$ cat src/rtl/fwd_hazard_ctrl_pkg.sv
// fwd_hazard_ctrl_pkg: shared CPU types for operand forwarding and hazard control.
package fwd_hazard_ctrl_pkg;
  localparam int REG_AW = 5;
  localparam logic [1:0] FWD_REG   = 2'b00;
  localparam logic [1:0] FWD_EXMEM = 2'b01;
  localparam logic [1:0] FWD_MEMWB = 2'b10;
  typedef struct packed {
    logic              valid;
    logic [REG_AW-1:0] rd;
    logic              regwrite;
  } stage_tag_t;
endpackage

$ cat src/rtl/fwd_sel_unit.sv
// fwd_sel_unit: picks one operand-mux select from the MEM and WB destination tags.
module fwd_sel_unit
  import fwd_hazard_ctrl_pkg::*;
(
  input  logic [REG_AW-1:0] i_src,
  input  logic              i_uses,
  input  stage_tag_t        i_mem,
  input  stage_tag_t        i_wb,
  output logic [1:0]        o_sel
);
  logic w_mem_hit, w_wb_hit;
  assign w_mem_hit = i_uses & i_mem.valid & i_mem.regwrite & (i_mem.rd != '0) & (i_mem.rd == i_src);
  assign w_wb_hit  = i_uses & i_wb.valid & i_wb.regwrite & (i_wb.rd != '0) & (i_wb.rd == i_src);
  assign o_sel     = w_mem_hit ? FWD_EXMEM : w_wb_hit ? FWD_MEMWB : FWD_REG;
endmodule

$ cat src/rtl/fwd_hazard_ctrl.sv
// fwd_hazard_ctrl: shadow EX/MEM/WB tag pipeline driving forwarding selects and load-use stalls.
module fwd_hazard_ctrl
  import fwd_hazard_ctrl_pkg::*;
#(
  parameter int CNT_W = 16
) (
  input  logic              clk_i,
  input  logic              rst_i,
  input  logic              id_valid_i,
  input  logic [REG_AW-1:0] id_rs_i,
  input  logic [REG_AW-1:0] id_rt_i,
  input  logic              id_uses_rt_i,
  input  logic [REG_AW-1:0] id_rd_i,
  input  logic              id_regwrite_i,
  input  logic              id_memread_i,
  input  logic              flush_i,
  output logic [1:0]        fwd_a_o,
  output logic [1:0]        fwd_b_o,
  output logic              stall_o,
  output logic [CNT_W-1:0]  stall_cnt_o
);
  stage_tag_t        r_ex, r_mem, r_wb;
  logic [REG_AW-1:0] r_ex_rs, r_ex_rt;
  logic              r_ex_uses_rt, r_ex_memread;
  logic [CNT_W-1:0]  r_cnt;
  logic              w_accept;
  assign stall_o = id_valid_i & ~flush_i & r_ex.valid & r_ex_memread & (r_ex.rd != '0) &
                   ((r_ex.rd == id_rs_i) | (id_uses_rt_i & (r_ex.rd == id_rt_i)));
  assign w_accept    = id_valid_i & ~stall_o & ~flush_i;
  assign stall_cnt_o = r_cnt;
  // EX fields are loaded unconditionally; valid alone marks a bubble
  always_ff @(posedge clk_i or negedge rst_i) begin
    if (!rst_i) begin
      r_ex         <= '0;
      r_mem        <= '0;
      r_wb         <= '0;
      r_ex_rs      <= '0;
      r_ex_rt      <= '0;
      r_ex_uses_rt <= 1'b0;
      r_ex_memread <= 1'b0;
      r_cnt        <= '0;
    end else begin
      r_wb         <= r_mem;
      r_mem        <= r_ex;
      r_ex         <= '{valid: w_accept, rd: id_rd_i, regwrite: id_regwrite_i};
      r_ex_rs      <= id_rs_i;
      r_ex_rt      <= id_rt_i;
      r_ex_uses_rt <= id_uses_rt_i;
      r_ex_memread <= id_memread_i;
      if (stall_o && r_cnt != '1) r_cnt <= r_cnt + 1'b1;
    end
  end
  fwd_sel_unit u_sel_a (
    .i_src (r_ex_rs),
    .i_uses(r_ex.valid),
    .i_mem (r_mem),
    .i_wb  (r_wb),
    .o_sel (fwd_a_o)
  );
  fwd_sel_unit u_sel_b (
    .i_src (r_ex_rt),
    .i_uses(r_ex.valid & r_ex_uses_rt),
    .i_mem (r_mem),
    .i_wb  (r_wb),
    .o_sel (fwd_b_o)
  );
endmodule

$ cat config.mk
export PLATFORM = ihp-sg13g2
export DESIGN_NAME = fwd_hazard_ctrl
export DESIGN_NICKNAME = d
export VERILOG_FILES = /design/src/rtl/fwd_hazard_ctrl_pkg.sv /design/src/rtl/fwd_sel_unit.sv /design/src/rtl/fwd_hazard_ctrl.sv
export SDC_FILE = /design/constraint.sdc
export NUM_CORES = 1
export LEC_CHECK = 0
export BUFFER_PORTS_ARGS = -buffer_cell sg13g2_buf_4
export CAP_MARGIN = 20
export CORE_MARGIN = 20
export CORE_UTILIZATION = 40
export CTS_BUF_LIST = sg13g2_buf_16
export CTS_CLUSTER_SIZE = 6
export DETAILED_ROUTE_END_ITERATION = 6
export GPL_TIMING_DRIVEN = 0
export PLACE_DENSITY = 0.65
export SLEW_MARGIN = 40
export SYNTH_ARGS = -nofsm -noshare
export SYNTH_HDL_FRONTEND = slang
export SYNTH_SLANG_ARGS = --single-unit
$ cat constraint.sdc
create_clock -name clk_i -period 1.25 [get_ports clk_i]
set_clock_uncertainty 0.2 [all_clocks]
set_input_delay 0.1875 -clock clk_i [delete_from_list [all_inputs] [get_ports clk_i]]
set_output_delay 0.1875 -clock clk_i [all_outputs]
set_load 0.02 [all_outputs]
==> flow_summary.toml, run 1 <==
[layout]
post-route-util = 0.650
fin_cells = 292
drive_above_1_share = 0.401
diodes = 0
fin_nets = 309
area_delta_synth_final_pct = 54.5
final_area_sq_um = 6070

[clocking]
cts_buffers = 9
cts-root-buf = "buf_16"
htree_levels = 3
cts_sinks = 49
path_clk_slew_ns = 0.02
cts_tree = "done"
insertion_delay_ns = 0.16
clockBufferDepth = 2

[critical_path]
worst-path-buf-inv = 4
end_kind = "primary output"
worst-path-max-fanout = 4
worstPathArrival_ns = 1.17
reg2reg_slack_ns = -0.26
crit_required_ns = 0.86
worstPathCellList = "xor2_1 > nor4_2 > a22oi_1 > buf_4 > buf_8 > buf_16 > nor2_2 > buf_8"
path_common_cell = "buf_8"
worstSetupStartpointType = "register"
worstSetupPathType = "reg -> out"
slowest_stage = "dfrbpq_1"
crit_path_max_incr_delay_ns = 0.22
crit_family = "buffers and inverters"

[routing]
wl_metal2_um = 4760
vias_per_cell = 5.57
post-route-drc-count = 0
wire_per_inst_um = 26.6
top_layer_used = "Metal4"
routed_wl_um = 7770
drtPass1Iterations = 4
first_iter_violations = 71
dr_wl_metal4_um = 26
ant_nets = 0
vias = 1625
metal3_length_um = 2990

[synth]
ys_warn_count = 1
ys_ff_latch = 49
ys.flop_type = "dfrbpq_1"
ys_seq_area_frac = 0.611
synth_most_common_cell = "dfrbpq_1"
avgSynthCellArea_sq_um = 23.2
synth_commonest_cells = "49 x dfrbpq_1, 34 x xor2_1, 13 x nor4_1"
yosys-top-cells-area = "dfrbpq_1 61%, xor2_1 13%, nor4_2 3.9%, nor4_1 3.6%, xnor2_1 3.3%"
synth_cell_type_count = 27
post-synth-top-area-cell = "dfrbpq_1"
synthCells = 169
synth_top_area_frac = 0.611
syn_area_sq_um = 3930
synth_fp_nets = 191

[placed_design]
place_area_sq_um = 4650
dpl.hpwl_um = 5080
place_congestion = 0.520
dp.cells = 222
numPortBuffers = 42

[grt]
grt.total_usage = 0.0554
grt_max_degree = 9
grt_pass1_vias = 1745
grt_pass1_wl_um = 11700
grt_overflow = 0
antenna_found_initial = 0

[timing]
rsz0062_at_grt = "true"
fmax_mhz = 641
whs_ns = 0.000792
setup_viol = 22
setup_ws_ns = -0.311
tightest_slew_ns = 0.235
max_slew_margin = 0.906
finalCritPeriodShare = 1.25
fin_crit_ns = 1.56
hold_viol_final = 0
drv_fanout = 0
maxSlewViolCount = 0

[die]
initial_core_util = 0.420
num_rows = 25
die_w_um = 139
dieArea_sq_um = 19300
core_sq_um = 9340
tapCellCount = 0
boundaryPins = 43
die_h_um = 139

[outcome]
violations = "negative setup slack"
outcome = "finished, violations left"

[power_and_ir_drop]
p_per_area_nw_per_um2 = 653
total_power_mw = 3.96
ir_drop_uv = 6190
leakage_nw = 269

[flow_run]
maxCapViolCount = 0

[hold_path]
hp-class = "reg -> reg"
==> per-layer routing <==
layer | track usage | up-vias
Metal4 | 0 | 0
Metal5 | 0 | -
Metal3 | 0.0767 | 6
Metal1 | - | 874
Metal2 | 0.155 | 745
==> metrics by stage <==
stage	setup TNS, ns	setup slack [ns]
after global placement	-3.20	-0.284
final	-4.54	-0.311
after global routing	-6.03	-0.368
after detailed placement	-7.22	-0.433
after floorplan	-1.24	-0.116
after CTS	-3.91	-0.274
==> final cells by class <==
cell class | instances | area [sq um]
fill | 417 | 3270
sequential | 49 | 2430
multi-input combinational | 108 | 1530
timing repair buffer | 107 | 1500
clock buffer | 9 | 408
buffer | 7 | 134
clock inverter | 7 | 38.1
inverter | 5 | 27.2
==> power breakdown <==
group	total, mW	switching (mW)	internal (mW)
clock	1.55	0.485	1.06
sequential	2.18	0.0353	2.15
combinational	0.229	0.0912	0.137
total	3.96	0.611	3.35
==> timing repair <==
item,CTS,global route
pin swaps,33,26
endpoints found under the hold margin,19,0
hold buffers,19,0
gates resized for setup,41,13
gates cloned,0,0
setup endpoints to repair,22,30
setup buffers,28,10
==> worst reg2reg max path: cells and delay by family (launching register included) <==
kind | cells | stage delay, ns
XOR/XNOR | 2 | 0.28
AO/OA/AOI/OAI | 1 | 0.08
buffers and inverters | 3 | 0.27
AND/OR/NAND/NOR | 2 | 0.35
flip-flops | 1 | 0.22
==> final timing paths <==
kind / depth (start not counted) / start / to
hold / removal: 0 / r_mem[0]$_DFF_PN0_ / r_wb[0]$_DFF_PN0_
setup / recovery: 8 / r_ex[4]$_DFF_PN0_ / stall_o
max in group asynchronous: 5 / rst_i / r_wb[1]$_DFF_PN0_
setup reg to reg: 8 / r_ex[4]$_DFF_PN0_ / stall_cnt_o[2]$_DFFE_PN0P_
min in group asynchronous: 2 / rst_i / stall_cnt_o[12]$_DFFE_PN0P_
hold reg to reg: 0 / r_mem[0]$_DFF_PN0_ / r_wb[0]$_DFF_PN0_
==> layout by cell type, fill, tap and decap left out, types with 3 or more instances in the layout <==
cell,Yosys,routed
nand4_1,5,5
xor2_1,34,34
buf_2,1,7
nand3_1,6,6
dlygate4sd3_1,0,19
buf_8,2,10
nor3_2,0,5
nor4_2,7,17
buf_4,1,42
xnor2_1,9,9
buf_1,2,32
dfrbpq_1,49,30
and4_1,4,4
dfrbpq_2,0,19
inv_1,5,12
buf_16,1,13
nand2b_1,4,4
nor4_1,13,3
nand2_1,7,6
==> state kept, by name (all words and copies together), names as in the netlist <==
register / cells
r_ex: 7
r_mem: 7
r_ex_rs: 5
r_wb: 7
r_ex_rt: 5
stall_cnt_o: 16
r_ex_uses_rt: 1
r_ex_memread: 1
==> logic make-up after synthesis <==
logic type,Yosys count,synth area share
compound gates,3,0.00830
xor+xnor,43,0.159
buf+inv,12,0.0402
flops,49,0.611
mux,2,0.00924
simple gates,60,0.172
Note: power is estimated with default switching activity, not from simulation.
==> inputs of run 2 (changes only) <==
- CTS_BUF_LIST: sg13g2_buf_16 -> unset
- SYNTH_HIERARCHICAL: unset -> 1
==> flow_summary.toml, run 2 <==
[synth]
synth_most_common_cell = "dfrbpq_1"
synth.area.mux_share = 0.00915
synth_comb_area_leader = "simple AND/OR/NAND/NOR gates"
syn_area_sq_um = 3970
synth-compound-area-share = 0.0215
synth_xor_area_frac = 0.143
synthCells = 179
synth_top_area_frac = 0.605
yosys.area_share.simple = 0.181
ys.flop_type = "dfrbpq_1"
ys_ff_latch = 49
synth_cell_type_count = 28
ys_warn_count = 5
avgSynthCellArea_sq_um = 22.2
ys_seq_area_frac = 0.605
synth_commonest_cells = "49 x dfrbpq_1, 32 x xor2_1, 17 x nor4_1"
post-synth-top-area-cell = "dfrbpq_1"
yosys-top-cells-area = "dfrbpq_1 61%, xor2_1 12%, nor4_1 4.7%, xnor2_1 2.6%, nor4_2 2.2%"
synth_fp_nets = 201

[critical_path]
path_common_cell = "buf_8"
worst-path-buf-inv = 4
reg2reg_slack_ns = -0.30
crit_required_ns = 0.86
rr_worst_depth = 13
worstPathCellList = "xor2_1 > nor4_2 > a22oi_1 > buf_4 > buf_8 > buf_16 > nor2_2 > buf_8"
worst-path-max-fanout = 4
end_kind = "primary output"
r2r_start = "r_ex[3]$_DFF_PN0_"
crit_family = "buffers and inverters"
worstSetupPathType = "reg -> out"
slowest_stage = "dfrbpq_2"
r2r_end = "r_ex[6]$_DFF_PN0_"
crit_path_max_incr_delay_ns = 0.20
worstSetupStartpointType = "register"
worstPathArrival_ns = 1.18

[timing]
hold_viol_final = 0
fin_crit_ns = 1.57
setup_viol = 22
rsz0062_at_grt = "true"
maxSlewViolCount = 0
whs_ns = 0.0251
fmax_mhz = 637
max_slew_margin = 0.910
setup_ws_ns = -0.320
finalCritPeriodShare = 1.26
tightest_slew_ns = 0.227
drv_fanout = 0

[die]
initial_core_util = 0.422
core_sq_um = 9390
dieArea_sq_um = 19500
boundaryPins = 43
num_rows = 25
tapCellCount = 0
die_h_um = 140
die_w_um = 140

[layout]
fin_cells = 289
area_delta_synth_final_pct = 40.6
diodes = 0
layout_commonest_cell = "buf_4"
fillCellCount = 478
largest_reg_flops = 16
post-route-util = 0.594
fin_nets = 306
drive_above_1_share = 0.343
final_cell_mix = "50 x buf_4, 32 x xor2_1, 32 x dfrbpq_1"

[power_and_ir_drop]
clock_power_share = 0.207
p_int_mw = 2.56
leakage_nw = 282
total_power_mw = 3.03
p_seq_frac = 0.717
pwr-share-comb = 0.075
p_sw_mw = 0.471
switching_share = 0.155
ir_drop_uv = 4080
p_per_area_nw_per_um2 = 544

[hold_path]
min_path_cells = 0
hp-class = "reg -> reg"
hold_start = "r_mem[6]$_DFF_PN0_"
hold_end = "r_wb[6]$_DFF_PN0_"

[grt]
grt_pass1_wl_um = 12000
grt_max_degree = 9
grt.total_usage = 0.0561
grt_overflow = 0
antenna_found_initial = 0
grt_pass1_vias = 1793

[routing]
first_iter_violations = 80
drtPass1Iterations = 4
wire_per_inst_um = 26.8
post-route-drc-count = 0
routed_wl_um = 7740
ant_nets = 0
vias = 1653
vias_per_cell = 5.72

[outcome]
violations = "negative setup slack"
outcome = "finished, violations left"

[clocking]
cts_sinks = 49
path_clk_slew_ns = 0.05
htree_levels = 3
clockBufferDepth = 2
insertion_delay_ns = 0.23
cts-root-buf = "buf_4"
cts_tree = "done"
cts_buffers = 9

[placed_design]
pre_cts_ws_ns = -0.403
dp.cells = 232
dpl.hpwl_um = 5470
numPortBuffers = 42
place_congestion = 0.509

[flow_run]
maxCapViolCount = 0
-- run 2: layout make-up --
class	count	area, sq um	area share
plain buffers	5	116	0.0208
clock buffers	9	131	0.0234
clock inverters	7	38.1	0.00683
inverters	4	21.8	0.00390
multi-input cells	118	1520	0.273
flip-flops and latches	49	2430	0.436
repair buffers	97	1320	0.236
-- run 2: worst max path at each step --
stage,from,endpoint,cells after the start,slack [ns]
3_5_place_dp,stall_cnt_o[0]$_DFFE_PN0P_,stall_cnt_o[9]$_DFFE_PN0P_,8,-0.40
4_1_cts,r_ex[3]$_DFF_PN0_,stall_o,8,-0.33
3_3_place_gp,id_valid_i,stall_cnt_o[8]$_DFFE_PN0P_,7,-0.24
2_1_floorplan,stall_cnt_o[0]$_DFFE_PN0P_,stall_cnt_o[9]$_DFFE_PN0P_,7,-0.08
6_report,r_ex[3]$_DFF_PN0_,stall_o,8,-0.32
5_1_grt,r_ex[5]$_DFF_PN0_,r_ex[6]$_DFF_PN0_,13,-0.40
-- run 2: what timing repair did --
item / in CTS / in global routing
hold endpoints to repair: 20 / 0
gates resized for setup: 31 / 12
setup endpoints to repair: 22 / 22
hold buffers: 20 / 0
pin swaps: 17 / 14
setup buffers: 23 / 4
-- run 2: power by group through the flow --
| stage | sequential [mW] | clock, mW | combinational [mW] |
|---|---|---|---|
| global route | 2.18 | 0.694 | 0.246 |
| CTS | 2.18 | 0.642 | 0.220 |
| global placement | 2.20 | 0 | 0.150 |
| floorplan | 2.19 | 0 | 0.0692 |
| detailed placement | 2.20 | 0 | 0.158 |
| finish | 2.18 | 0.628 | 0.229 |
-- run 2: metal layers --
metal	routed length (um)	part of all wire	global-route usage	up-vias
Metal1	-	-	-	884
Metal2	4550	0.59	0.156	731
Metal3	2970	0.38	0.0787	38
Metal4	220	0.028	0	0
Metal5	0	0	0	-
-- run 2: cells by family after synthesis --
family,after synthesis
AO/OA/AOI/OAI,8
XOR/XNOR,39
buffers and inverters,12
flip-flops,49
multiplexers,2
AND/OR/NAND/NOR,69
-- run 2: metrics by stage --
step	cell area, sq um	TNS (ns)
6_report	5580	-4.78
3_5_place_dp	4660	-6.30
3_3_place_gp	4580	-3.22
5_1_grt	5580	-6.51
4_1_cts	5460	-5.23
2_1_floorplan	3970	-0.990
==> inputs of run 3 (changes only) <==
- CELL_PAD_IN_SITES_DETAIL_PLACEMENT: unset -> 1
- CELL_PAD_IN_SITES_GLOBAL_PLACEMENT: unset -> 2
- CORE_UTILIZATION: 40 -> 35
- PLACE_DENSITY: 0.65 -> 0.78
==> flow_summary.toml, run 3 (synthesis gave the netlist of run 2 again) <==
[outcome]
outcome = "finished, violations left"
violations = "negative setup slack"

[timing]
drv_fanout = 0
setup_ws_ns = -0.349
fin_setup_tns_ns = -4.98
maxSlewViolCount = 0
tightest_slew_ns = 0.236
rsz0062_at_grt = "true"
fin_crit_ns = 1.60
fmax_mhz = 625
hold_viol_final = 0
setup_viol = 22
finalCritPeriodShare = 1.28
max_slew_margin = 0.906

[clocking]
htree_levels = 3
insertion_delay_ns = 0.23
cts_tree = "done"
cts-root-buf = "buf_4"
cts_buffers = 9
path_clk_slew_ns = 0.05
clockBufferDepth = 2
cts_sinks = 49

[critical_path]
rr_worst_depth = 10
end_kind = "register"
crit_required_ns = 1.16
worstPathArrival_ns = 1.51
worstSetupPathType = "reg -> reg"
worst-path-max-fanout = 5
worstSetupStartpointType = "register"

[routing]
first_iter_violations = 43
dr_wl_metal4_um = 70
vias = 1685
post-route-drc-count = 0
vias_per_cell = 5.64
drtPass1Iterations = 4
routed_wl_um = 8440
ant_nets = 0
wire_per_inst_um = 28.2
wl_metal2_um = 5330
metal3_length_um = 3030

[die]
tapCellCount = 0
boundaryPins = 43
initial_core_util = 0.366
dieArea_sq_um = 21400
die_w_um = 146
die_h_um = 146
core_sq_um = 10800
num_rows = 27

[placed_design]
dpl.hpwl_um = 5690
pre_cts_ws_ns = -0.454
dp.cells = 232
place_congestion = 0.512
place_area_sq_um = 4660
numPortBuffers = 42

[layout]
area_delta_synth_final_pct = 47.3
fin_nets = 316
largest_reg_flops = 16
diodes = 0
fin_cells = 299
final_area_sq_um = 5840
layout_commonest_cell = "buf_4"
drive_above_1_share = 0.385
final_cell_mix = "51 x buf_4, 32 x xor2_1, 30 x buf_1"

[grt]
grt.total_usage = 0.0572
grt_pass1_wl_um = 13500
grt_overflow = 0
grt_pass1_vias = 1920
grt_max_degree = 9
antenna_found_initial = 0

[power_and_ir_drop]
p_per_area_nw_per_um2 = 524
ir_drop_uv = 4220
leakage_nw = 336

[flow_run]
maxCapViolCount = 0

[hold_path]
min_path_cells = 0
hp-class = "reg -> reg"
[run 3: cell types whose count changed in the layout (fill, tap and decap cells not counted), sizes merged]
cell         change
buf             +11
dlygate4sd3      -1
[run 3: layer usage]
layer   vias to the layer above  part of all wire  track usage
Metal5                        -                 0            0
Metal4                        0            0.0083            0
Metal1                      909                 -            -
Metal3                       10              0.36       0.0752
Metal2                      766              0.63        0.165
[run 3: report_power, final]
group          switching, mW  internal [mW]
logic                 0.0972          0.153
registers             0.0343           2.14
clock network          0.353          0.282
[run 3: timing repair]
item	4_1_cts	5_1_grt
endpoints found under the hold margin	19	0
cloned	0	0
setup buffers	35	8
gates resized for setup	56	14
hold buffers	19	0
endpoints found under the setup margin	22	22
pin swaps	36	20
[run 3: path summary, 6_finish.rpt]
kind | to | start | slack [ns]
min in group asynchronous | stall_cnt_o[9]$_DFFE_PN0P_ | rst_i | 0.09
min reg2reg | r_mem[0]$_DFF_PN0_ | r_ex[0]$_DFF_PN0_ | 0.001
max reg2reg | stall_cnt_o[10]$_DFFE_PN0P_ | r_ex[2]$_DFF_PN0_ | -0.35
max | stall_cnt_o[10]$_DFFE_PN0P_ | r_ex[2]$_DFF_PN0_ | -0.35
min | r_mem[0]$_DFF_PN0_ | r_ex[0]$_DFF_PN0_ | 0.001
max in group asynchronous | r_ex_rt[3]$_DFF_PN0_ | rst_i | 0.26
[run 3: cell type report]
cell class	instances	area, sq um
fill	659	4980
buffer	5	116
sequential	49	2440
multi-input combinational	118	1570
clock buffer	9	131
timing repair buffer	107	1530
inverter	4	21.8
clock inverter	7	38.1
[run 3: through the flow]
step	hold WS, ns	power (mW)	utilization
3_5_place_dp	-0.00879	2.36	0.431
3_3_place_gp	-0.00888	2.35	0.423
6_report	0.000960	3.06	0.540
2_1_floorplan	-0.0164	2.26	-
4_1_cts	0.00469	3.06	0.529
5_1_grt	0.0121	3.15	0.540
[run 3: worst max-delay path, stage by stage (launching register included)]
cell      delay, ns
dfrbpq_2       0.21
xor2_1         0.11
nor4_2         0.17
a22oi_1        0.09
buf_4          0.10
buf_8          0.08
buf_16         0.07
buf_4          0.08
buf_8          0.08
nor4_1         0.18
xor2_1         0.13
